--- config.mk ---
export PLATFORM = ihp-sg13g2
export DESIGN_NAME = rs_stream_encoder
export DESIGN_NICKNAME = d
export VERILOG_FILES = /design/src/rtl/rs_stream_encoder.sv
export SDC_FILE = /design/constraint.sdc
export NUM_CORES = 1
export LEC_CHECK = 0
export BUFFER_PORTS_ARGS = -buffer_cell sg13g2_buf_2
export CORE_MARGIN = 35
export CORE_UTILIZATION = 54
export DETAILED_ROUTE_END_ITERATION = 8
export PLACE_DENSITY = 0.76
export SETUP_SLACK_MARGIN = 0.1
export SLEW_MARGIN = 20
export SYNTH_ARGS = -nofsm -noshare
export SYNTH_HDL_FRONTEND = slang
export SYNTH_SLANG_ARGS = --single-unit
--- constraint.sdc ---
create_clock -name clk -period 1.4 [get_ports clk]
set_input_delay 0.28 -clock clk [delete_from_list [all_inputs] [get_ports clk]]
set_output_delay 0.28 -clock clk [all_outputs]
set_load 0.005 [all_outputs]
--- src/rtl/rs_stream_encoder.sv ---
// ---------------------------------------------------------------------------
// rs_stream_encoder
//
// Streaming systematic Reed-Solomon encoder RS(N,K) over GF(2^M). The encoder
// accepts one message symbol per beat and passes it straight through. It also
// divides the message by g(x) using an LFSR. After the K-th data symbol it
// emits the N-K remainder (parity) symbols, highest degree first. g(x) is
// built at elaboration time from PRIM_POLY and FCR.
//
// Parameters
//   M          symbol width in bits (3..8)
//   N          codeword length in symbols (N <= 2^M-1)
//   K          data symbols per codeword (N-K even, >= 2)
//   PRIM_POLY  field primitive polynomial, x^M term included
//   FCR        first consecutive root; g(x) = prod_{i<N-K} (x - a^(FCR+i))
//
// Ports
//   clk       rising-edge clock
//   rst       asynchronous reset, active high
//   s_valid   input symbol valid
//   s_ready   encoder accepts s_data this cycle
//   s_data    message symbol; first accepted = highest-degree coefficient
//   m_valid   output symbol valid
//   m_ready   downstream accepts m_data
//   m_data    codeword symbol
//   m_parity  m_data is a parity symbol
//   m_last    m_data is the final parity symbol of the codeword
// ---------------------------------------------------------------------------
module rs_stream_encoder #(
  parameter int M         = 4,
  parameter int N         = 15,
  parameter int K         = 11,
  parameter int PRIM_POLY = 19,
  parameter int FCR       = 0
) (
  input  logic         clk,
  input  logic         rst,
  input  logic         s_valid,
  output logic         s_ready,
  input  logic [M-1:0] s_data,
  output logic         m_valid,
  input  logic         m_ready,
  output logic [M-1:0] m_data,
  output logic         m_parity,
  output logic         m_last
);

  localparam int P     = N - K;
  localparam int SYM_W = $clog2(K + 1);
  localparam int PAR_W = $clog2(P + 1);
  localparam int MP1   = M + 1;
  localparam logic [M:0] POLY = MP1'(PRIM_POLY);

  // Elaboration-time parameter sanity checks.
  if (M < 3 || M > 8) begin : g_bad_m
    $error("rs_stream_encoder: M must be 3..8");
  end
  if (N > (1 << M) - 1 || K < 1 || K >= N) begin : g_bad_nk
    $error("rs_stream_encoder: need 1 <= K < N <= 2^M-1");
  end
  if ((P % 2) != 0 || P < 2) begin : g_bad_p
    $error("rs_stream_encoder: N-K must be even and >= 2");
  end

  // -------------------------------------------------------------------------
  // GF(2^M) arithmetic
  // -------------------------------------------------------------------------
  // Multiply by alpha (x), reducing modulo the primitive polynomial.
  function automatic logic [M-1:0] xtime(input logic [M-1:0] a);
    logic [M:0] t;
    t = {a, 1'b0};
    if (t[M]) t = t ^ POLY;
    return t[M-1:0];
  endfunction

  // Shift-and-add multiply. It is evaluated at elaboration time to build
  // g(x). In hardware one operand is a constant, so it folds into an XOR tree.
  function automatic logic [M-1:0] gf_mul(input logic [M-1:0] a,
                                          input logic [M-1:0] b);
    logic [M-1:0] acc;
    logic [M-1:0] sh;
    acc = '0;
    sh  = a;
    for (int i = 0; i < M; i++) begin
      if (b[i]) acc = acc ^ sh;
      sh = xtime(sh);
    end
    return acc;
  endfunction

  // Expand g(x) = prod (x + a^(FCR+i)). The result is returned as the packed
  // low-order coefficients g_0..g_{P-1}. The leading coefficient g_P is 1 and
  // is implicit in the LFSR feedback.
  function automatic logic [P*M-1:0] gen_poly();
    logic [(P+1)*M-1:0] c;
    logic [M-1:0]       root;
    c          = '0;
    c[0 +: M]  = M'(1);
    root       = M'(1);
    for (int k = 0; k < FCR; k++) root = xtime(root);
    for (int i = 0; i < P; i++) begin
      for (int j = P; j >= 1; j--) begin
        c[j*M +: M] = c[(j-1)*M +: M] ^ gf_mul(c[j*M +: M], root);
      end
      c[0 +: M] = gf_mul(c[0 +: M], root);
      root      = xtime(root);
    end
    return c[P*M-1:0];
  endfunction

  localparam logic [P*M-1:0] G = gen_poly();

  // -------------------------------------------------------------------------
  // State
  // -------------------------------------------------------------------------
  typedef enum logic {
    S_DATA,
    S_PARITY
  } state_t;

  state_t             state,   state_d;
  logic [SYM_W-1:0]   sym_cnt, sym_cnt_d;
  logic [PAR_W-1:0]   par_cnt, par_cnt_d;
  logic [M-1:0]       p   [P];
  logic [M-1:0]       p_d [P];
  logic [M-1:0]       m_data_d;
  logic               m_valid_d;
  logic               m_parity_d;
  logic               m_last_d;

  logic               slot_free;
  logic               last_par;
  logic [M-1:0]       fb;

  // The output register can take a new symbol when it is empty, or when it
  // is draining this cycle.
  assign slot_free = !m_valid || m_ready;
  assign s_ready   = !rst && (state == S_DATA) && slot_free;
  assign last_par  = (par_cnt == PAR_W'(P - 1));
  // fb is used only on a handshake, so stray X on an idle s_data goes nowhere.
  assign fb        = s_data ^ p[P-1];

  // -------------------------------------------------------------------------
  // Next-state / datapath
  // -------------------------------------------------------------------------
  always_comb begin
    // NOTE: every signal gets a hold default first, so no path leaves one
    // unassigned and no latch is inferred.
    state_d    = state;
    sym_cnt_d  = sym_cnt;
    par_cnt_d  = par_cnt;
    p_d        = p;
    m_data_d   = m_data;
    m_valid_d  = m_valid;
    m_parity_d = m_parity;
    m_last_d   = m_last;

    case (state)
      S_DATA: begin
        if (s_valid && s_ready) begin
          m_data_d   = s_data;
          m_valid_d  = 1'b1;
          m_parity_d = 1'b0;
          m_last_d   = 1'b0;
          // One step of polynomial division by g(x).
          p_d[0] = gf_mul(G[0 +: M], fb);
          for (int j = 1; j < P; j++) begin
            p_d[j] = p[j-1] ^ gf_mul(G[j*M +: M], fb);
          end
          if (sym_cnt == SYM_W'(K - 1)) begin
            state_d   = S_PARITY;
            sym_cnt_d = '0;
          end else begin
            sym_cnt_d = sym_cnt + 1'b1;
          end
        end else if (slot_free) begin
          // The slot drains and nothing replaces it.
          m_valid_d  = 1'b0;
          m_parity_d = 1'b0;
          m_last_d   = 1'b0;
        end
      end

      S_PARITY: begin
        // Under backpressure nothing moves: no shift and no count.
        if (slot_free) begin
          m_data_d   = p[P-1];
          m_valid_d  = 1'b1;
          m_parity_d = 1'b1;
          m_last_d   = last_par;
          p_d[0]     = '0;
          for (int j = 1; j < P; j++) begin
            p_d[j] = p[j-1];
          end
          if (last_par) begin
            state_d   = S_DATA;
            par_cnt_d = '0;
            for (int j = 0; j < P; j++) begin
              p_d[j] = '0;
            end
          end else begin
            par_cnt_d = par_cnt + 1'b1;
          end
        end
      end
    endcase
  end

  // -------------------------------------------------------------------------
  // Registers
  // -------------------------------------------------------------------------
  always_ff @(posedge clk or posedge rst) begin
    if (rst) begin
      state    <= S_DATA;
      sym_cnt  <= '0;
      par_cnt  <= '0;
      // NOTE: the parity array is a handful of LFSR flops, not a RAM. A
      // reset-time clear guarantees that the codeword after a mid-stream
      // reset starts from a zero remainder.
      for (int j = 0; j < P; j++) begin
        p[j] <= '0;
      end
      m_data   <= '0;
      m_valid  <= 1'b0;
      m_parity <= 1'b0;
      m_last   <= 1'b0;
    end else begin
      // NOTE: non-blocking assignments, so every register samples the
      // pre-edge values computed above.
      state    <= state_d;
      sym_cnt  <= sym_cnt_d;
      par_cnt  <= par_cnt_d;
      p        <= p_d;
      m_data   <= m_data_d;
      m_valid  <= m_valid_d;
      m_parity <= m_parity_d;
      m_last   <= m_last_d;
    end
  end

endmodule
--- ihp-sg13g2_excerpts/config.mk ---
# Excerpt of ihp-sg13g2/config.mk
# The design's config.mk overrides what is set with ?=.
export DONT_USE_CELLS += \
sg13g2_lgcp_1 \
sg13g2_sighold \
sg13g2_slgcp_1 \
sg13g2_dfrbp_2
export IO_PLACER_V ?= Metal2
export IO_PLACER_H ?= Metal3
export CORE_MARGIN ?= 17.5
export PLACE_DENSITY ?= 0.65
export MIN_ROUTING_LAYER    ?= Metal2
export MAX_ROUTING_LAYER    ?= Metal5
--- ihp-sg13g2_excerpts/tech.lef ---
# Excerpt of ihp-sg13g2/lef/sg13g2_tech.lef
LAYER Metal2
  TYPE ROUTING ;
  DIRECTION VERTICAL ;
  PITCH 0.48 ;
  WIDTH 0.20 ;
END Metal2
LAYER Metal3
  TYPE ROUTING ;
  DIRECTION HORIZONTAL ;
  PITCH 0.42 ;
  WIDTH 0.20 ;
END Metal3
LAYER Metal4
  TYPE ROUTING ;
  DIRECTION VERTICAL ;
  PITCH 0.48 ;
  WIDTH 0.20 ;
END Metal4
LAYER Metal5
  TYPE ROUTING ;
  DIRECTION HORIZONTAL ;
  PITCH 0.42 ;
  WIDTH 0.20 ;
END Metal5
# Excerpt of ihp-sg13g2/lef/sg13g2_stdcell.lef
SITE CoreSite
  CLASS CORE ;
  SIZE 0.48 BY 3.78 ;
END CoreSite
--- ihp-sg13g2_excerpts/setRC.tcl ---
# Excerpt of ihp-sg13g2/setRC.tcl
# kohm/um and pF/um, for estimates until the routed wires are extracted.
set_layer_rc -layer Metal2 -resistance 2.53519E-03 -capacitance 1.69121E-04
set_layer_rc -layer Metal3 -resistance 1.54329E-03 -capacitance 1.82832E-04
set_layer_rc -layer Metal4 -resistance 6.31424E-04 -capacitance 1.66454E-04
set_layer_rc -layer Metal5 -resistance 6.84051E-04 -capacitance 8.57431E-05
set_wire_rc -signal -resistance 2.07259E-03 -capacitance 1.73072E-04
set_wire_rc -clock -resistance 2.48603E-03 -capacitance 1.44812E-04
--- ihp-sg13g2_excerpts/cells.lib ---
/* Excerpt of the cell library that the flow read, with its values unchanged. It holds, for a
   selection of cell families, the type with the most instances after synthesis of the first run. It
   also covers part of the worst setup path after synthesis of the first run. Some of that path's
   arcs have their delay table, with only the index points near the path's slews and loads. Of an
   arc's conditions, only those that set its delay on the path are kept. Other cells, attributes and
   tables are omitted. */
/* ihp-sg13g2/lib/sg13g2_stdcell_typ_1p20V_25C.lib */
library (sg13g2_stdcell_typ_1p20V_25C) {
  delay_model : table_lookup;
  capacitive_load_unit (1,pf);
  leakage_power_unit : "1pW";
  time_unit : "1ns";
  voltage_unit : "1V";
  input_threshold_pct_fall : 50;
  input_threshold_pct_rise : 50;
  nom_temperature : 25;
  nom_voltage : 1.2;
  output_threshold_pct_fall : 50;
  output_threshold_pct_rise : 50;
  slew_lower_threshold_pct_fall : 20;
  slew_lower_threshold_pct_rise : 20;
  slew_upper_threshold_pct_fall : 80;
  slew_upper_threshold_pct_rise : 80;
  operating_conditions (sg13g2_stdcell_typ_1p20V_25C) {
    process : 1;
    temperature : 25;
    voltage : 1.2;
  }
  lu_table_template (TIMING_DELAY_7x7ds1) {
    variable_1 : input_net_transition;
    variable_2 : total_output_net_capacitance;
  }
  cell (sg13g2_a21oi_1) {
    area : 9.072;
    pin (Y) {
      direction : "output";
      function : "!((A1*A2)+B1)";
      max_capacitance : 0.3;
      timing () {
        related_pin : "A2";
        timing_sense : negative_unate;
        timing_type : combinational;
        cell_fall (TIMING_DELAY_7x7ds1) {
          index_1 ("0.0186, 0.0966");
          index_2 ("0.001, 0.0234, 0.039");
          values ( \
            "0.0437264, 0.138243, 0.202253", \
            "0.0725252, 0.175583, 0.240124" \
          );
        }
      }
    }
    pin (A1) {
      direction : "input";
      capacitance : 0.00301392;
      rise_capacitance : 0.00298592;
      fall_capacitance : 0.00304192;
    }
    pin (A2) {
      direction : "input";
      capacitance : 0.00304949;
      rise_capacitance : 0.00309582;
      fall_capacitance : 0.00300316;
    }
    pin (B1) {
      direction : "input";
      capacitance : 0.00287829;
      rise_capacitance : 0.0029488;
      fall_capacitance : 0.00280779;
    }
  }
  cell (sg13g2_dfrbpq_1) {
    area : 48.9888;
    cell_leakage_power : 510.516;
    pin (Q) {
      direction : "output";
      function : "IQ";
      max_capacitance : 0.3;
    }
    pin (CLK) {
      direction : "input";
      capacitance : 0.00276968;
      rise_capacitance : 0.00296935;
      fall_capacitance : 0.00253673;
    }
    pin (D) {
      direction : "input";
      capacitance : 0.00141962;
      rise_capacitance : 0.00140953;
      fall_capacitance : 0.00142972;
    }
    pin (RESET_B) {
      direction : "input";
      capacitance : 0.00508666;
      rise_capacitance : 0.00509659;
      fall_capacitance : 0.00507838;
    }
    ff (IQ,IQN) {
      clear : "RESET_B'";
      clocked_on : "CLK";
      next_state : "D";
    }
  }
  cell (sg13g2_nand2_1) {
    area : 7.2576;
    cell_leakage_power : 81.2456;
    pin (Y) {
      direction : "output";
      function : "!(A*B)";
      max_capacitance : 0.3;
    }
    pin (A) {
      direction : "input";
      capacitance : 0.00288593;
      rise_capacitance : 0.00292764;
      fall_capacitance : 0.00284422;
    }
    pin (B) {
      direction : "input";
      capacitance : 0.00297812;
      rise_capacitance : 0.00309603;
      fall_capacitance : 0.0028602;
    }
  }
  cell (sg13g2_nand2b_1) {
    area : 9.072;
    pin (Y) {
      direction : "output";
      function : "!(!A_N*B)";
      max_capacitance : 0.3;
      timing () {
        related_pin : "A_N";
        timing_sense : positive_unate;
        timing_type : combinational;
        cell_fall (TIMING_DELAY_7x7ds1) {
          index_1 ("0.0186, 0.0966, 0.174");
          index_2 ("0.001, 0.0234, 0.039");
          values ( \
            "0.0626503, 0.158686, 0.222765", \
            "0.0948581, 0.191487, 0.25572", \
            "0.11484, 0.211766, 0.276001" \
          );
        }
      }
    }
    pin (A_N) {
      direction : "input";
      capacitance : 0.00224218;
      rise_capacitance : 0.0022721;
      fall_capacitance : 0.00221226;
    }
    pin (B) {
      direction : "input";
      capacitance : 0.00302537;
      rise_capacitance : 0.00314371;
      fall_capacitance : 0.00290704;
    }
  }
  cell (sg13g2_o21ai_1) {
    area : 9.072;
    cell_leakage_power : 126.64;
    pin (Y) {
      direction : "output";
      function : "!((A1+A2)*B1)";
      max_capacitance : 0.3;
    }
    pin (A1) {
      direction : "input";
      capacitance : 0.00337155;
      rise_capacitance : 0.00346418;
      fall_capacitance : 0.00327892;
    }
    pin (A2) {
      direction : "input";
      capacitance : 0.0033406;
      rise_capacitance : 0.00352754;
      fall_capacitance : 0.00315366;
    }
    pin (B1) {
      direction : "input";
      capacitance : 0.00320963;
      rise_capacitance : 0.00329962;
      fall_capacitance : 0.00311964;
    }
  }
  cell (sg13g2_xnor2_1) {
    area : 14.5152;
    cell_leakage_power : 194.767;
    pin (Y) {
      direction : "output";
      function : "!(A^B)";
      max_capacitance : 0.3;
      timing () {
        related_pin : "B";
        timing_sense : non_unate;
        timing_type : combinational;
        cell_rise (TIMING_DELAY_7x7ds1) {
          index_1 ("0.0186, 0.0966, 0.174, 0.3294, 0.6408");
          index_2 ("0.001, 0.0234, 0.039, 0.0648");
          values ( \
            "0.04714, 0.18021, 0.270233, 0.418857", \
            "0.0754391, 0.216223, 0.306536, 0.455278", \
            "0.0931871, 0.250497, 0.341779, 0.490536", \
            "0.117208, 0.310498, 0.410206, 0.56315", \
            "0.149833, 0.402467, 0.524303, 0.697577" \
          );
        }
      }
    }
    pin (A) {
      direction : "input";
      capacitance : 0.00562179;
      rise_capacitance : 0.00565498;
      fall_capacitance : 0.0055886;
    }
    pin (B) {
      direction : "input";
      capacitance : 0.00508831;
      rise_capacitance : 0.00510961;
      fall_capacitance : 0.00506701;
    }
  }
  cell (sg13g2_xor2_1) {
    area : 14.5152;
    pin (X) {
      direction : "output";
      function : "(A^B)";
      max_capacitance : 0.3;
      timing () {
        related_pin : "A";
        timing_sense : positive_unate;
        timing_type : combinational;
        when : "!B";
        cell_rise (TIMING_DELAY_7x7ds1) {
          index_1 ("0.0966, 0.174, 0.3294");
          index_2 ("0.001, 0.0234, 0.039");
          values ( \
            "0.108702, 0.241829, 0.332504", \
            "0.133612, 0.266107, 0.356604", \
            "0.170334, 0.302101, 0.392365" \
          );
        }
      }
    }
    pin (A) {
      direction : "input";
      capacitance : 0.00574527;
      rise_capacitance : 0.00581365;
      fall_capacitance : 0.00567688;
    }
    pin (B) {
      direction : "input";
      capacitance : 0.00513561;
      rise_capacitance : 0.00521677;
      fall_capacitance : 0.00505445;
    }
  }
}
# Word-level counts from Yosys, hierarchy flattened
# Cells that the tools add are included.
[totals]
regBits = 31
in_bits = 8
out_inout_bits = 8
wordCells = 113
[op_classes]
n_addsub = 2
eq_ne = 5
mux = 68
n_bitwise = 17
n_reduce_logical = 10
[ops]
columns = ["cell", "count"]
rows = [
  ["$mux 4", 42],
  ["$mux 16", 2],
  ["$pmux 16 s2", 1],
  ["$xor 4x4->4", 4],
  ["$mux 12", 1],
  ["$mux 3", 4],
  ["$mux 1", 11],
  ["$not 2->2", 5],
  ["$not 3->3", 3],
  ["$pmux 1 s2", 4],
  ["$pmux 4 s2", 1],
  ["$reduce_and 2->1", 4],
  ["$not 1->1", 5],
  ["$add 4x1->4 const B", 1],
  ["$eq 4x4->1 const B", 1],
  ["$mux 2", 2],
  ["$ne 2x1->1 const B", 2],
  ["$add 3x1->3 const B", 1],
  ["$eq 3x2->1 const B", 1],
  ["$logic_and 1x1->1", 3],
  ["$ne 3x2->1 const B", 1],
  ["$logic_not 1->1", 2],
  ["$logic_or 1x1->1", 1],
]

# Depth between registers and ports, before layout
# Gate-level depths: netlist of the first run.
[depth]
ltp_word = 21
mapped_depth = 7
depth_no_buf = 5

# Worst setup path before layout of the first run
# No wires, ideal clock.
[synth_path]
path_type = "input port to flip-flop"
startpoint = "in s_data[1]"
endpoint = "reg p[3] in the netlist's numbering"
setup_time_ns = 0.121
t_arrival_ns = 0.986
required_time_ns = 1.279
setup_slack_ns = 0.293
cell_stages = 5
n_path_buf = 0
cell_sequence = "xnor2_1 -> xnor2_1 -> xor2_1 -> a21oi_1 -> nand2b_1"
[synth_between]
elab_chain_len = 13
[synth_rtl]
columns = ["item", "line", "source"]
rows = [
  ["start: declaration", "40", "input logic [M-1:0] s_data,"],
  ["$xor 4x4->4 *", "141", "assign fb = s_data ^ p[P-1];"],
  ["$mux 4 *", "85", "if (b[i]) acc = acc ^ sh;"],
  ["$mux 4 *", "160", "if (s_valid && s_ready) begin"],
  ["$mux 4 *", "158", "case (state)"],
  ["$not 2->2 (no line)", "n/a", ""],
  ["$mux 4 *", "85", ""],
  ["$mux 4 *", "160", ""],
  ["$mux 4 *", "158", ""],
  ["$mux 4 *", "160", ""],
  ["$mux 4 *", "158", ""],
  ["$xor 4x4->4 *", "168", "p_d[j] = p[j-1] ^ gf_mul(G[j*M +: M], fb);"],
  ["$mux 16 *", "160", ""],
  ["$pmux 16 s2 *", "158", ""],
  ["end signal: assignment", "233", "p <= p_d;"],
  ["end: declaration", "124", "logic [M-1:0] p [P];"],
]
# Mark *: on every way between the ends. The rest lies on a longest branch, timed or not. The select of a mux whose other input is x is not followed.
# A chain may end at the register's enable or synchronous reset.

# Worst setup path after layout of the first run
[layout_path]
startpoint = "reg state"
endpoint = "reg p[6] in the netlist's numbering"
[layout_between]
elab_chain_len = 6
word_cells_on_any_way = 8
cone_classes = "eq/ne: 2; mux: 1; bitwise: 1; reduce/logical: 4"
[layout_rtl]
columns = ["item", "line", "source"]
rows = [
  ["start: declaration", "121", "state_t state, state_d;"],
  ["start signal: assignment", "230", "state <= state_d;"],
  ["$not 1->1 (no line)", "n/a", ""],
  ["$logic_and 1x1->1 (2 in a row)", "138", "assign s_ready = !rst && (state == S_DATA) && slot_free;"],
  ["$logic_and 1x1->1", "160", ""],
  ["$ne 2x1->1 (no line)", "n/a", ""],
  ["$reduce_and 2->1 (no line)", "n/a", ""],
]
# Several ways; a longest one is shown, not always the timed one.

# Cells and area after synthesis of the first run, for the excerpt's cell types
[synth_cells_by_type]
columns = ["lib_cell", "count", "area_um2"]
rows = [
  ["dfrbpq_1", 31, 1518.7],
  ["nand2_1", 25, 181.4],
  ["o21ai_1", 21, 190.5],
  ["xnor2_1", 16, 232.2],
  ["a21oi_1", 10, 90.7],
  ["xor2_1", 5, 72.6],
  ["nand2b_1", 5, 45.4],
  ["types not in the excerpt (17)", 62, 562.2],
  ["total", 175, 2893.7],
]

# Cell delays on the worst setup path before layout of the first run
# No wires, ideal clock.
[synth_launch]
path_type = "input port to flip-flop"
port_arrival_ns = 0.2800
[synth_arcs]
columns = ["lib_cell", "arc", "edges", "input_slew_ns", "fanout", "load_cap_pF", "cell_delay_ns", "t_out_ns"]
rows = [
  ["xnor2_1", "B->Y", "fall->rise", 0.0000, 5, 0.0252, 0.1822, 0.4622],
  ["xnor2_1", "B->Y", "rise->rise", 0.2348, 3, 0.0146, 0.2068, 0.6689],
  ["xor2_1", "A->X", "rise->rise", 0.1781, 2, 0.0063, 0.1658, 0.8347],
  ["a21oi_1", "A2->Y", "rise->fall", 0.0923, 1, 0.0022, 0.0765, 0.9112],
  ["nand2b_1", "A_N->Y", "fall->fall", 0.0436, 1, 0.0014, 0.0748, 0.9860],
]
[synth_capture]
t_arrival_ns = 0.9860
required_time_ns = 1.2787
setup_slack_ns = 0.2927

==> results of run 1 <==
==> worst max-delay path by stage <==
stage,start,endpoint,cells past startpoint
finish,state$_DFF_PP0_,p[6]$_DFFE_PP0P_,6
global route,state$_DFF_PP0_,p[6]$_DFFE_PP0P_,6
CTS,m_valid$_DFFE_PP0P_,s_ready,3
detailed placement,s_valid,p[13]$_DFFE_PP0P_,7
global placement,s_valid,p[13]$_DFFE_PP0P_,7
floorplan,s_data[1],p[3]$_DFFE_PP0P_,5
==> logic make-up (layout without fill, tap and decap cells) <==
kind of cell	after synthesis	after routing
buffers and inverters	14	51
DFF	31	31
and+or+nand+nor	67	67
AOI/OAI and AO/OA	40	40
muxes	2	2
xor gates and xnor gates	21	21
==> state kept, by name, indices dropped and copies added (netlist names) <==
| name | flops |
|---|---|
| m_last | 1 |
| state | 1 |
| p | 16 |
| m_parity | 1 |
| sym_cnt | 4 |
| m_data | 4 |
| par_cnt | 3 |
| m_valid | 1 |
==> worst reg2reg max path, stage by stage (launching register included) <==
cell	delay [ns]
dfrbpq_1	0.24
buf_1	0.16
buf_1	0.17
buf_1	0.15
nor2_1	0.08
xnor2_1	0.12
o21ai_1	0.09
==> synth_stat cells <==
| cell | n |
|---|---|
| inv_1 | 7 |
| nand4_1 | 2 |
| a21oi_1 | 10 |
| or3_1 | 1 |
| nor2_2 | 1 |
| or2_2 | 1 |
| nor3_1 | 2 |
| inv_2 | 1 |
| mux2_1 | 2 |
| a22oi_1 | 6 |
| nor2_1 | 12 |
| buf_1 | 2 |
| dfrbpq_1 | 31 |
| a21o_1 | 2 |
| nand2b_1 | 5 |
| and2_1 | 7 |
| nand2_1 | 25 |
| xor2_1 | 5 |
| xnor2_1 | 16 |
| nor2b_1 | 6 |
| nand3_1 | 5 |
| buf_2 | 4 |
| a221oi_1 | 1 |
| o21ai_1 | 21 |
==> power by group <==
part	total [mW]	switching, mW	internal (mW)
registers	1.94	0.189	1.76
clock network	0.434	0.197	0.236
logic	1.34	0.741	0.595
total	3.71	1.13	2.59
==> metrics by stage <==
stage	cell area (µm²)	hold WS, ns	std cells
4_1_cts	3248	0.2768	212
2_1_floorplan	2894	0.2570	175
3_5_place_dp	3112	0.2709	202
5_1_grt	3248	0.2743	212
3_3_place_gp	3112	0.2675	202
6_report	3248	0.2814	212
==> per-layer routing <==
layer / part of all wire / track usage / routed length [µm] / vias to the layer above
Metal5: 0 / 0 / 0 / -
Metal2: 0.53 / 0.09024 / 2655 / 626
Metal1: - / - / - / 685
Metal4: 0.020 / 0 / 99 / 0
Metal3: 0.45 / 0.05786 / 2264 / 25
==> cell type report <==
class,instances,area (µm²),share of cell area
sequential,31,1519,0.4676
multi-input combinational,130,1279,0.3939
timing repair buffer,33,268.5,0.08268
clock buffer,9,130.6,0.04022
inverter,8,45.36,0.01397
clock inverter,1,5.443,0.001676
==> cells in the final DEF, fill, tap and decap left out, drive strengths merged, types with 2 or more instances in the layout <==
cell type  count
nor2          13
mux2           2
xor2           5
o21ai         21
a21o           2
nand4          2
nand2b         5
inv            9
xnor2         16
dfrbpq        31
nor2b          6
nor3           2
a22oi          6
nand2         25
a21oi         10
buf           42
nand3          5
and2           7
==> flow_metrics.tcl, run 1 <==
set metrics [dict create \
    holdCritStartpoint "par_cnt[2]$_DFFE_PP0P_" \
    vias 1336 \
    fillCellCount 247 \
    drv_fanout 0 \
    period_minus_slack_ns 1.135 \
    syn_area_per_cell_um2 16.54 \
    crit_arrival_ns 1.22 \
    hold_viol 0 \
    grt_overflow 0 \
    powerDensity_nw_per_um2 1143 \
    syn2layout_area_growth_pct 12.23 \
    syn-instance-count 175 \
    drc 0 \
    synth_top_area_share 0.5248 \
    cts-root-buf "buf_4" \
    synth_compound_area_frac 0.1335 \
    hp-class "reg -> reg" \
    fmax_mhz 881.1 \
    whs_path_depth 2 \
    cts.sinks 31 \
    h-tree-depth 3 \
    drt_iter0_markers 104 \
    synth_area_leaders "dfrbpq_1 (52%), xnor2_1 (8.0%), o21ai_1 (6.6%)" \
    num_io_pins 16 \
    dieArea_um2 20510 \
    ir_drop_v 0.006877 \
    min_to "par_cnt[2]$_DFFE_PP0P_" \
    crit_fanout 6 \
    ys_seq_area_frac 0.5248 \
    grt_pass1_vias 1368 \
    final_core_util 0.6542 \
    cts_resized 0 \
    place_ws_ns 0.1615 \
    yosys.area_share.simple 0.1906 \
    syn_nets 183 \
    rsz0062_at_grt "no" \
    finalCritPeriodShare 0.8107 \
    reg2reg_slack_ns 0.27 \
    path_clk_slew_ns 0.04 \
    r2r_cells 6 \
    n_antenna_cell 0 \
    fin_setup_tns_ns 0 \
    grt_max_degree 9 \
    coreArea_um2 4964 \
    drt_pass1_iterations 4 \
    place.gp.congestion 0.4924 \
    startpoint_type "flip-flop" \
    cp-end-kind "flip-flop" \
    synth_xor_area_frac 0.1053 \
    setup_viol 0 \
    slew_headroom 0.8657 \
    clkLatencyLatePin_ns 0.22 \
    synth_comb_area_leader "simple AND/OR/NAND/NOR gates" \
    via_per_inst 6.302 \
    antenna_found_initial 0 \
    ys_types 24 \
    cap_violations 0 \
    reg2reg_from "state$_DFF_PP0_" \
    layout_setup_ws_ns 0.2650 \
    cts_tree "built" \
    slowest_stage "dfrbpq_1" \
    yosys_warnings 1 \
    port_buffers 15 \
    cpLargestDelayFamily "buffers and inverters" \
    tightest_slew_ns 0.3368 \
    die_w_um 143.2 \
    cts_made_buffers 9 \
    cts_hold_buf 0 \
    cts_setup_buffers 0 \
    clock_path_buffers 2 \
    track_usage 0.03619 \
    drt.antenna.violating_nets 0 \
    slowest_delay_ns 0.24 \
    cp.required_ns 1.49 \
    timing.rr.end "p[6]$_DFFE_PP0P_" \
    synth_top_cell_by_area "dfrbpq_1" \
    setup.worst_path.class "reg -> reg" \
    tapCellCount 0 \
    outcome "complete, no violations" \
    dp_hpwl_um 3947 \
    syn_area_um2 2894 \
    routed_wl_um 5019 \
    nets 221 \
    initial_core_util 0.5830 \
    crit_top_cell "buf_1" \
    num_rows 18 \
    yosys-mux-area-fraction 0.01254 \
    wire_per_inst_um 23.67 \
    total_power_mw 3.714 \
    drive_above_1_share 0.1321 \
    skew_ns 0.003430 \
    fp.dieH_um 143.2 \
    p_leak_nw 124.8 \
    timing.critical_path.buf_inv 3 \
    grt_first_pass_wirelength_um 8193 \
    synth-seq-cells 31 \
    crit_chain "buf_1, buf_1, buf_1, nor2_1, xnor2_1, o21ai_1" \
    slew_viol_final 0 \
]
Note: power is estimated with default switching activity, not from simulation.
==> run 2, diff against run 1 <==
Settings changed: CORE_UTILIZATION 54 to 52.
Clock period 1.4 ns to 1 ns, I/O delays scaled along.
==> flow_metrics.tcl, run 2 (same netlist as run 1, synthesis figures left out) <==
set metrics [dict create \
    regArea_um2 1530 \
    port_buffers 15 \
    grt_max_degree 9 \
    tightest_slew_ns 0.1901 \
    slowest_delay_ns 0.20 \
    grt_first_pass_wirelength_um 8755 \
    wl_metal3_um 2240 \
    multiInputGateArea_um2 1341 \
    vias 1507 \
    slew_viol_final 0 \
    wl_metal4_um 402 \
    drt_iter0_markers 94 \
    cp.required_ns 1.10 \
    fillCellCount 222 \
    track_usage 0.03601 \
    cp-end-kind "flip-flop" \
    hp-class "in -> reg" \
    layout_setup_ws_ns -0.05562 \
    powerDensity_nw_per_um2 1577 \
    drc 0 \
    metal2_length_um 3261 \
    whs_path_depth 3 \
    final_cell_mix "buf_1 (34), buf_2 (27), dfrbpq_1 (25)" \
    nets 258 \
    skew_ns 0.004463 \
    p_leak_nw 110.9 \
    drt.antenna.violating_nets 0 \
    hold_ws_ns 0.2177 \
    final_common_cell "buf_1" \
    fin_setup_tns_ns -0.2012 \
    dp.cells 225 \
    n_antenna_cell 0 \
    clkLatencyLatePin_ns 0.22 \
    final_cells 249 \
    routed_wl_um 5903 \
    crit_start "p[1]$_DFFE_PP0P_" \
    grt_overflow 0 \
    slew_headroom 0.9242 \
    wire_per_inst_um 23.71 \
    setup.worst_path.class "reg -> reg" \
    tapCellCount 0 \
    dp_hpwl_um 4189 \
    clock_path_buffers 2 \
    via_per_inst 6.052 \
    rsz0062_at_grt "yes" \
    slowest_stage "xor2_1" \
    cts.sinks 31 \
    cts_tree "built" \
    regMostFlops "p" \
    place.gp.congestion 0.4809 \
    setup_viol 8 \
    num_rows 18 \
    drt_pass1_iterations 4 \
    period_minus_slack_ns 1.056 \
    initial_core_util 0.5717 \
    finalCritPeriodShare 1.056 \
    drive_above_1_share 0.2811 \
    hold_viol 0 \
    crit_chain "xnor2_1, xnor2_1, xor2_1, a21oi_1, nand2b_1" \
    reg2reg_slack_ns -0.06 \
    antenna_found_initial 0 \
    fmax_mhz 947.3 \
    violations "negative setup slack" \
    grt_pass1_vias 1428 \
    die_w_um 144.6 \
    drv_fanout 0 \
    dieArea_um2 20910 \
    crit_arrival_ns 1.15 \
    timing.rr.end "p[3]$_DFFE_PP0P_" \
    syn2layout_area_growth_pct 29.22 \
    num_io_pins 16 \
    largest_registers "p (16), m_data (4), sym_cnt (4)" \
    crit_fanout 3 \
    cts_made_buffers 9 \
    ir_drop_v 0.01094 \
    startpoint_type "flip-flop" \
    crit_top_cell "xnor2_1" \
    endpoint "p[3]$_DFFE_PP0P_" \
    coreArea_um2 5062 \
    r2r_cells 5 \
    largest_register_ffs 16 \
    cts-root-buf "buf_4" \
    h-tree-depth 3 \
    finalInstanceArea_um2 3739 \
    reg2reg_from "p[1]$_DFFE_PP0P_" \
    fp.dieH_um 144.6 \
    place_area_um2 3315 \
    outcome "finished, violations left" \
    place_ws_ns -0.1077 \
    path_clk_slew_ns 0.04 \
    cap_violations 0 \
]
==> run 2: metal layers <==
metal   vias to the layer above  global-route usage  part of all wire
Metal1                      755                   -                 -
Metal2                      691             0.09432              0.55
Metal3                       61             0.05312              0.38
Metal4                        0            0.001032             0.068
Metal5                        -                   0                 0
==> run 2: area by class of cell <==
| cell class | count | area share |
|---|---|---|
| clock buffer | 9 | 0.03493 |
| clock inverter | 1 | 0.001456 |
| inverter | 8 | 0.01262 |
| multi-input combinational | 130 | 0.3586 |
| sequential | 31 | 0.4090 |
| timing repair buffer | 70 | 0.1834 |
==> run 2: stage by stage <==
stage                     power (mW)  utilization
after floorplan                4.078            -
after global placement         4.665       0.6548
after detailed placement       4.767       0.6548
after CTS                      5.519       0.6978
after global routing           6.218       0.7387
final                          5.898       0.7387
==> run 2: critical path: cells and delay by family (launching register included) <==
kind | cells | cell delay, ns
XOR/XNOR | 3 | 0.53
flip-flops | 1 | 0.19
AO/OA/AOI/OAI | 1 | 0.11
AND/OR/NAND/NOR | 1 | 0.10
==> run 2: how the worst min path moves through the flow <==
stage | startpoint | to | slack (ns)
finish | s_data[1] | m_data[1]$_DFFE_PP0P_ | 0.22
CTS | s_data[1] | m_data[1]$_DFFE_PP0P_ | 0.21
floorplan | par_cnt[2]$_DFFE_PP0P_ | par_cnt[2]$_DFFE_PP0P_ | 0.26
detailed placement | par_cnt[2]$_DFFE_PP0P_ | par_cnt[2]$_DFFE_PP0P_ | 0.27
global placement | par_cnt[1]$_DFFE_PP0P_ | par_cnt[1]$_DFFE_PP0P_ | 0.27
global route | s_data[1] | m_data[1]$_DFFE_PP0P_ | 0.21
==> run 2: where the power goes <==
part / switching, mW / internal (mW) / total (mW)
logic: 1.25 / 1.29 / 2.54
clock network: 0.277 / 0.331 / 0.608
registers: 0.270 / 2.48 / 2.75
total: 1.80 / 4.10 / 5.90
==> run 2: what timing repair did <==
| action | 4_1_cts | 5_1_grt |
|---|---|---|
| resized for setup | 15 | 28 |
| endpoints found under the setup margin | 23 | 27 |
| pin swaps | 9 | 24 |
| setup buffers | 5 | 9 |
| hold buffers | 0 | 0 |
==> run 3, diff against run 2 <==
Settings changed: CORE_UTILIZATION 52 to 54.
Clock period 1 ns to 1.2 ns, I/O delays scaled along.
==> flow_metrics.tcl, run 3 (same netlist as run 1, synthesis figures left out) <==
set metrics [dict create \
    dieArea_um2 20510 \
    cp-end-kind "flip-flop" \
    largest_register_ffs 16 \
    fp.dieH_um 143.2 \
    grt_first_pass_wirelength_um 7639 \
    path_clk_slew_ns 0.04 \
    crit_fanout 3 \
    setup.worst_path.class "reg -> reg" \
    track_usage 0.03363 \
    cap_violations 0 \
    tightest_slew_ns 0.2331 \
    grt_max_degree 9 \
    wl_metal4_um 198 \
    timing.critical_path.buf_inv 0 \
    metal2_usage 0.08581 \
    coreArea_um2 4964 \
    drt.antenna.violating_nets 0 \
    place.gp.congestion 0.4927 \
    cts_hold_buf 0 \
    slew_headroom 0.9070 \
    cts_made_buffers 9 \
    grt_overflow 0 \
    crit_top_cell "xnor2_1" \
    final_common_cell "dfrbpq_1" \
    nets 227 \
    slowest_delay_ns 0.21 \
    regMostFlops "p" \
    cpLargestDelayFamily "XOR/XNOR gates" \
    dp_hpwl_um 3819 \
    use_metal3 0.05225 \
    routed_wl_um 4917 \
    crit_chain "xnor2_1, xnor2_1, xor2_1, a21oi_1, nand2b_1" \
    slowest_stage "xnor2_1" \
    slew_viol_final 0 \
    p_leak_nw 122.4 \
    drc 0 \
    outcome "complete, no violations" \
    die_w_um 143.2 \
    cts-root-buf "buf_4" \
    metal4_usage 0 \
    fmax_mhz 969.5 \
    metal2_length_um 2592 \
    grt_pass1_vias 1268 \
    ir_drop_v 0.01547 \
    clkLatencyLatePin_ns 0.21 \
    antenna_found_initial 0 \
    hp-class "in -> reg" \
    rsz0062_at_grt "no" \
    h-tree-depth 3 \
    powerDensity_nw_per_um2 1316 \
    finalCritPeriodShare 0.8595 \
    crit_arrival_ns 1.12 \
    syn2layout_area_growth_pct 14.73 \
    clock_path_buffers 2 \
    hold_viol 0 \
    vias 1329 \
    total_power_mw 4.369 \
    final_cell_mix "dfrbpq_1 (29), buf_2 (25), nand2_1 (24)" \
    tapCellCount 0 \
    multiInputGateArea_um2 1288 \
    via_per_inst 6.096 \
    cts_tree "built" \
    wl_metal3_um 2126 \
    skew_ns 0.005576 \
    period_minus_slack_ns 1.031 \
    startpoint_type "flip-flop" \
    wire_per_inst_um 22.56 \
    n_antenna_cell 0 \
    regArea_um2 1522 \
    drv_fanout 0 \
    fin_setup_tns_ns 0 \
    reg2reg_slack_ns 0.17 \
    initial_core_util 0.5830 \
    cts.sinks 31 \
    drt_iter0_markers 78 \
    port_buffers 15 \
    busiest_layer "Metal2" \
    largest_registers "p (16), m_data (4), sym_cnt (4)" \
    drive_above_1_share 0.1881 \
    setup_viol 0 \
    num_io_pins 16 \
    num_rows 18 \
    cp.required_ns 1.29 \
    fillCellCount 242 \
    drt_pass1_iterations 4 \
]
-- run 3: cell count changes in the layout (fill, tap and decap cells not counted), moves of 4 or more --
cell      previous run  this run
buf_1               34        14
buf_8                7         0
nor2_1               7        12
nor2_2               6         1
dfrbpq_1            25        29
dfrbpq_2             6         2
-- run 3: through the flow --
stage                     cells  worst slack (ns)    util  hold WS, ns  area (µm²)
after floorplan             175            0.1327       -       0.2570        2894
after global placement      204           0.06707  0.6308       0.2697        3132
after detailed placement    204           0.03354  0.6308       0.2759        3132
after CTS                   214            0.1367  0.6583       0.2522        3268
after global routing        218            0.1063  0.6689       0.2591        3320
final                       218            0.1686  0.6689       0.2665        3320
-- run 3: power by group --
part / total (mW) / switching, mW / internal [mW]
Clock: 0.507 / 0.231 / 0.276
Sequential: 2.27 / 0.213 / 2.05
Combinational: 1.60 / 0.852 / 0.743
-- run 3: area by class of cell --
cell class / instances / share of cell area
Multi-Input combinational cell: 130 / 0.3880
Sequential cell: 31 / 0.4585
Inverter: 8 / 0.01366
Clock inverter: 1 / 0.001639
Timing Repair Buffer: 39 / 0.09891
Clock buffer: 9 / 0.03934
-- run 3: tightest hold or removal path, cell delays in order --
cell and delay (ns):
buf_2 0.07, a21oi_1 0.08, o21ai_1 0.05
-- run 3: worst paths after layout --
| path | to | cells after the start | start |
|---|---|---|---|
| min in group asynchronous | m_valid$_DFFE_PP0P_ | 2 | rst |
| worst min register to register | m_data[2]$_DFFE_PP0P_ | 2 | m_data[2]$_DFFE_PP0P_ |
| worst max register to register | p[3]$_DFFE_PP0P_ | 5 | p[2]$_DFFE_PP0P_ |
| max in group asynchronous | p[6]$_DFFE_PP0P_ | 3 | rst |
| worst min-delay path | m_data[3]$_DFFE_PP0P_ | 3 | s_data[3] |
| worst max-delay path | p[3]$_DFFE_PP0P_ | 5 | p[2]$_DFFE_PP0P_ |
-- run 3: timing repair --
item                                    in CTS  in global routing
gates resized for setup                      0                  8
endpoints found under the setup margin       0                 14
setup buffers                                0                  4
-- run 3: per-layer routing --
metal	vias to the layer above	part of all wire
Metal5	-	0
Metal4	0	0.040
Metal3	30	0.43
Metal2	605	0.53
Metal1	694	-
